File: config.mk
export PLATFORM = ihp-sg13g2
export DESIGN_NAME = regfile_multiport
export DESIGN_NICKNAME = d
export VERILOG_FILES = /design/src/rtl/regfile_multiport.sv
export SDC_FILE = /design/constraint.sdc
export NUM_CORES = 2
export LEC_CHECK = 0
export BUFFER_PORTS_ARGS = -buffer_cell sg13g2_buf_2
export CORE_MARGIN = 20
export CORE_UTILIZATION = 50
export CTS_BUF_LIST = sg13g2_buf_8
export CTS_CLUSTER_DIAMETER = 150
export DETAILED_ROUTE_END_ITERATION = 10
export GPL_TIMING_DRIVEN = 1
export HOLD_SLACK_MARGIN = 0.15
export PLACE_DENSITY = 0.71
export REMOVE_ABC_BUFFERS = 1
export SETUP_SLACK_MARGIN = 0.1
export SLEW_MARGIN = 10
export SYNTH_ARGS = -nofsm -noshare
export SYNTH_HDL_FRONTEND = slang
export SYNTH_SLANG_ARGS = --single-unit
File: constraint.sdc
create_clock -name clk -period 28.9 [get_ports clk]
set_input_delay 4.335 -clock clk [delete_from_list [all_inputs] [get_ports clk]]
set_output_delay 4.335 -clock clk [all_outputs]
set_load 0.02 [all_outputs]
File: src/rtl/regfile_multiport.sv
// Multi-port register file with per-byte writes, optional hardwired zero register,
// write-to-read bypass and a per-register busy scoreboard for hazard detection.
module regfile_multiport #(
  parameter int DATA_WIDTH = 32,
  parameter int ADDR_WIDTH = 5,
  parameter int NUM_READ   = 2,
  parameter int ZERO_REG   = 1,
  parameter int BYPASS     = 1
) (
  input  logic                           clk,
  input  logic                           rst,
  input  logic                           wr_en,
  input  logic [ADDR_WIDTH-1:0]          w_addr,
  input  logic [DATA_WIDTH-1:0]          w_data,
  input  logic [DATA_WIDTH/8-1:0]        w_be,
  input  logic                           busy_set,
  input  logic [ADDR_WIDTH-1:0]          busy_addr,
  input  logic [NUM_READ*ADDR_WIDTH-1:0] r_addr,
  output logic [NUM_READ*DATA_WIDTH-1:0] r_data,
  output logic [NUM_READ-1:0]            r_busy
);

  localparam int DEPTH     = 1 << ADDR_WIDTH;
  localparam int NUM_BYTES = DATA_WIDTH / 8;

  logic [DATA_WIDTH-1:0] regs [DEPTH];
  logic [DEPTH-1:0]      busy;
  logic [DATA_WIDTH-1:0] be_mask;
  logic                  w_allowed;
  logic                  b_allowed;

  genvar gi;
  generate
    for (gi = 0; gi < NUM_BYTES; gi++) begin : g_be_mask
      assign be_mask[gi*8 +: 8] = {8{w_be[gi]}};
    end
  endgenerate

  // Register 0 is frozen when it is the hardwired zero register.
  assign w_allowed = wr_en    && !((ZERO_REG != 0) && (w_addr == '0));
  assign b_allowed = busy_set && !((ZERO_REG != 0) && (busy_addr == '0));

  always_ff @(posedge clk or posedge rst) begin
    if (rst) begin
      for (int i = 0; i < DEPTH; i++) begin
        regs[i] <= '0;
      end
    end else if (w_allowed) begin
      regs[w_addr] <= (regs[w_addr] & ~be_mask) | (w_data & be_mask);
    end
  end

  // A new producer supersedes a completing one: set has priority over clear.
  always_ff @(posedge clk or posedge rst) begin
    if (rst) begin
      busy <= '0;
    end else begin
      for (int i = 0; i < DEPTH; i++) begin
        if (b_allowed && (busy_addr == ADDR_WIDTH'(i))) begin
          busy[i] <= 1'b1;
        end else if (w_allowed && (w_addr == ADDR_WIDTH'(i))) begin
          busy[i] <= 1'b0;
        end
      end
    end
  end

  generate
    for (gi = 0; gi < NUM_READ; gi++) begin : g_read
      logic [ADDR_WIDTH-1:0] ra;
      logic [DATA_WIDTH-1:0] stored;
      logic [DATA_WIDTH-1:0] merged;
      logic [DATA_WIDTH-1:0] rd;
      logic                  rb;
      logic                  hit;
      logic                  is_zero;

      assign ra      = r_addr[gi*ADDR_WIDTH +: ADDR_WIDTH];
      assign stored  = regs[ra];
      assign merged  = (stored & ~be_mask) | (w_data & be_mask);
      assign hit     = (BYPASS != 0) && wr_en && (w_addr == ra);
      assign is_zero = (ZERO_REG != 0) && (ra == '0);

      // Outputs are forced to zero during reset so an in-flight write cannot leak through the bypass.
      always_comb begin
        rd = '0;
        rb = 1'b0;
        if (!rst && !is_zero) begin
          if (hit) begin
            rd = merged;
          end else begin
            rd = stored;
            rb = busy[ra];
          end
        end
      end

      assign r_data[gi*DATA_WIDTH +: DATA_WIDTH] = rd;
      assign r_busy[gi]                          = rb;
    end
  endgenerate

endmodule

==> summary.md <==
| Metric | Value |
|---|---|
| Setup Viol. Count Final | 0 |
| Metal2 global-route usage | 35.2% |
| Hold Crit Class | reg2reg |
| Grt Metal3 use | a little over a quarter |
| Gr usage total | roughly 16% |
| FF-to-FF Start | regs[824] |
| Outcome | complete, but fails checks |
| Die X | about 530 um |
| Failing checks | max-fanout violations |
| Setup Fix Bufs, Post-CTS | 0 |
| Pwr Total | about 4000 uW |
| Commonest cells after routing, fill and taps aside | o21ai_1, nand2_1, buf_1 |
| First-pass GRT wire length | just over 500000 um |
| CP required | 24.57 ns |
| Post-DP HPWL | roughly 290000 um |
| Worst-Skew Late Latency | between 0.4 and 0.5 ns |
| Maximum fanout along the worst path | 8 |
| Vias in the first global route | 56021 |
| DRT iter0 DRCs | 7056 |
| Initial antenna violation count | 1 |
| H-tree Lvls | 5 |
| Crit path launch type | input pin |
| Tmin final | between 10 and 15 ns |
| Total die area | about 0.29 mm2 |
| Setup_tns | 0 ns |
| Clock skew | around 0.018 ns |
| Register area share after synthesis | 41.0% |
| Largest net degree at the start of global routing | 17 |
| Tap cell count | 0 |
| CTS tree | built |
| Initial Utilization | between 50% and 60% |
| CTS Buf Count | 178 |
| Worst Setup EP | r_data[6] |
| R2R Setup Slk | between 20 and 30 ns |
| Hold Vio Cnt, Final | 0 |
| Relative slew slack | 42.1% |
| Share of layout cells above drive strength 1 | 4.72% |
| Tcrit/Tclk final | between 40% and 50% |
| Final Wtd Congestion | between 0.5 and 0.6 |
| Die height | ~530 um |
| Synth unique cells | 36 |
| Max-cap violation count | 0 |
| Grt Metal4 use | roughly 3.2% |
| LEAKAGE | just over 8 uW |
| Post-Route WL | ~380000 um |
| Reg2Reg Depth | 9 |
| Synth Warn # | 1 |
| Grt total ovfl | 0 |
| Seq cells post-synth | roughly 1000 |
| DRC viols | 0 |
| Resized cells post-CTS | 0 |
| Clock Sink Count | just over 1000 |
| Layer with the highest usage | Metal2 |
| Max Freq | ~80 MHz |
| Max-fanout violation count | 2 |
| DRT Pass-1 Iters | 5 |
| Most common library cell in the layout ignoring fill and taps | o21ai_1 |
| Hold-fix buffers, CTS | 0 |
| Area grow syn2layout | 0.846% |
| Crit path kind | in2out |
| DR vias | around 61000 |
| RSZ-0062 raised after global routing | false |
| Avg Inst Size Synth | between 15 and 20 um2 |
| I/O Pins | between 100 and 150 |
| Max Buffers Root-to-Sink | 4 |
| Critical path origin | r_addr[0] |
| Post-Synthesis Cells | approximately 6400 |
| Avg Vias per Cell | 8.80 |
| Pwr dens | 32.8 mW/mm2 |
| Mapped Area | around 0.12 mm2 |
| IO Port Bufs | 125 |
| Actual slew at the worst max-slew pin | ~1.5 ns |
| R2R Path End | regs[568] |
| CP arrival | between 7 and 8 ns |
| Final antenna-violating net count | 0 |
| Routed WL per cell | 54.1 um |
| Num rows | 130 |
| Clock slew at reported path FFs | ~0.030 ns |
| Max-slew violation count | 0 |
| Fillers | 13327 |
| CORE AREA | between 0.2 and 0.25 mm2 |
| Final #Nets | ~7000 |
| Crit path capture type | output port |
| Root Buffer | buf_8 |
| Peak VDD IR | approximately 1.3 mV |
## layer usage
layer / vias up / wire length (um)
Metal4: 374 / 48800
Metal2: 29676 / 150000
Metal3: 5173 / 171000
Metal5: - / 6000
Metal1: 25898 / -
## through the flow
step | hold slack, ns | setup WS, ns | instances | area (um2) | util (%)
after global placement | 0.288 | 16.93 | 6762 | 119000 | 49.0
after CTS | 0.302 | 16.86 | 6943 | 123000 | 50.8
final | 0.301 | 16.74 | 6944 | 123000 | 50.8
after detailed placement | 0.293 | 16.87 | 6762 | 119000 | 49.0
after global routing | 0.314 | 16.60 | 6943 | 123000 | 50.8
after floorplan | 0.272 | 3.94 | 5574 | 110000 | -
## cell usage after synthesis (all sizes together)
master	number	area share, %
a21o	23	0.24
a21oi	117	0.87
a221oi	135	1.6
a22oi	200	1.8
and2	30	0.22
and3	16	0.17
and4	6	0.071
buf	789	9.9
dfrbpq	1023	41
inv	35	0.16
mux2	292	4.3
mux4	586	18
nand2	1166	7.0
nand2b	149	1.1
nand3	173	1.3
nand3b	5	0.052
nand4	32	0.29
nor2	162	0.98
nor2b	71	0.53
nor3	54	0.42
nor4	17	0.15
o21ai	1235	9.2
or2	19	0.14
or3	9	0.094
or4	9	0.11
xnor2	10	0.12
## state kept, by name, summed over array words and instances (netlist names)
signal  count
regs      992
busy       31
## report_power, final
part	switching, uW	internal (uW)	total, uW
clock network	391	458	856
registers	205	2280	2480
logic	360	343	704
## cells by family (layout without fill, tap and decap cells)
logic type | count (synthesis) | count (layout) | synth area share [%]
and+or+nand+nor | 1918 | 1918 | 12.6
other | 0 | 1 | 0
muxes | 878 | 878 | 22.6
buffers and inverters | 824 | 1404 | 10.0
AOI/OAI and AO/OA | 1710 | 1710 | 13.7
xor gates and xnor gates | 10 | 10 | 0.119
DFF | 1023 | 1023 | 41.0
## area by class of cell
cell class / instances / area, um2 / area share [%]
antenna: 1 / 5.44 / 0.00442
clock buffer: 179 / 4220 / 3.43
clock inverter: 2 / 21.8 / 0.0177
inverter: 35 / 201 / 0.163
multi-input combinational: 4516 / 59800 / 48.5
sequential: 1023 / 50100 / 40.7
timing repair buffer: 1188 / 8850 / 7.18
## critical path: stages
cell,delay [ns]
buf_2,0.09
buf_1,0.30
buf_1,0.26
buf_1,0.31
buf_1,0.39
buf_1,0.29
buf_1,0.35
buf_1,0.35
buf_1,0.31
mux4_1,0.29
a22oi_1,0.09
nand3_1,0.11
o21ai_1,0.08
a21oi_1,0.12
buf_2,0.13
## worst min-delay path by stage
stage / slack [ns] / start / endpoint / cells after the start
floorplan: 0.27 / busy[12] / busy[12] / 2
global placement: 0.29 / busy[3] / busy[3] / 2
detailed placement: 0.29 / busy[5] / busy[5] / 2
CTS: 0.30 / busy[5] / busy[5] / 2
global route: 0.31 / busy[26] / busy[26] / 2
finish: 0.30 / busy[5] / busy[5] / 2
Power figures use the tool's default switching activity.
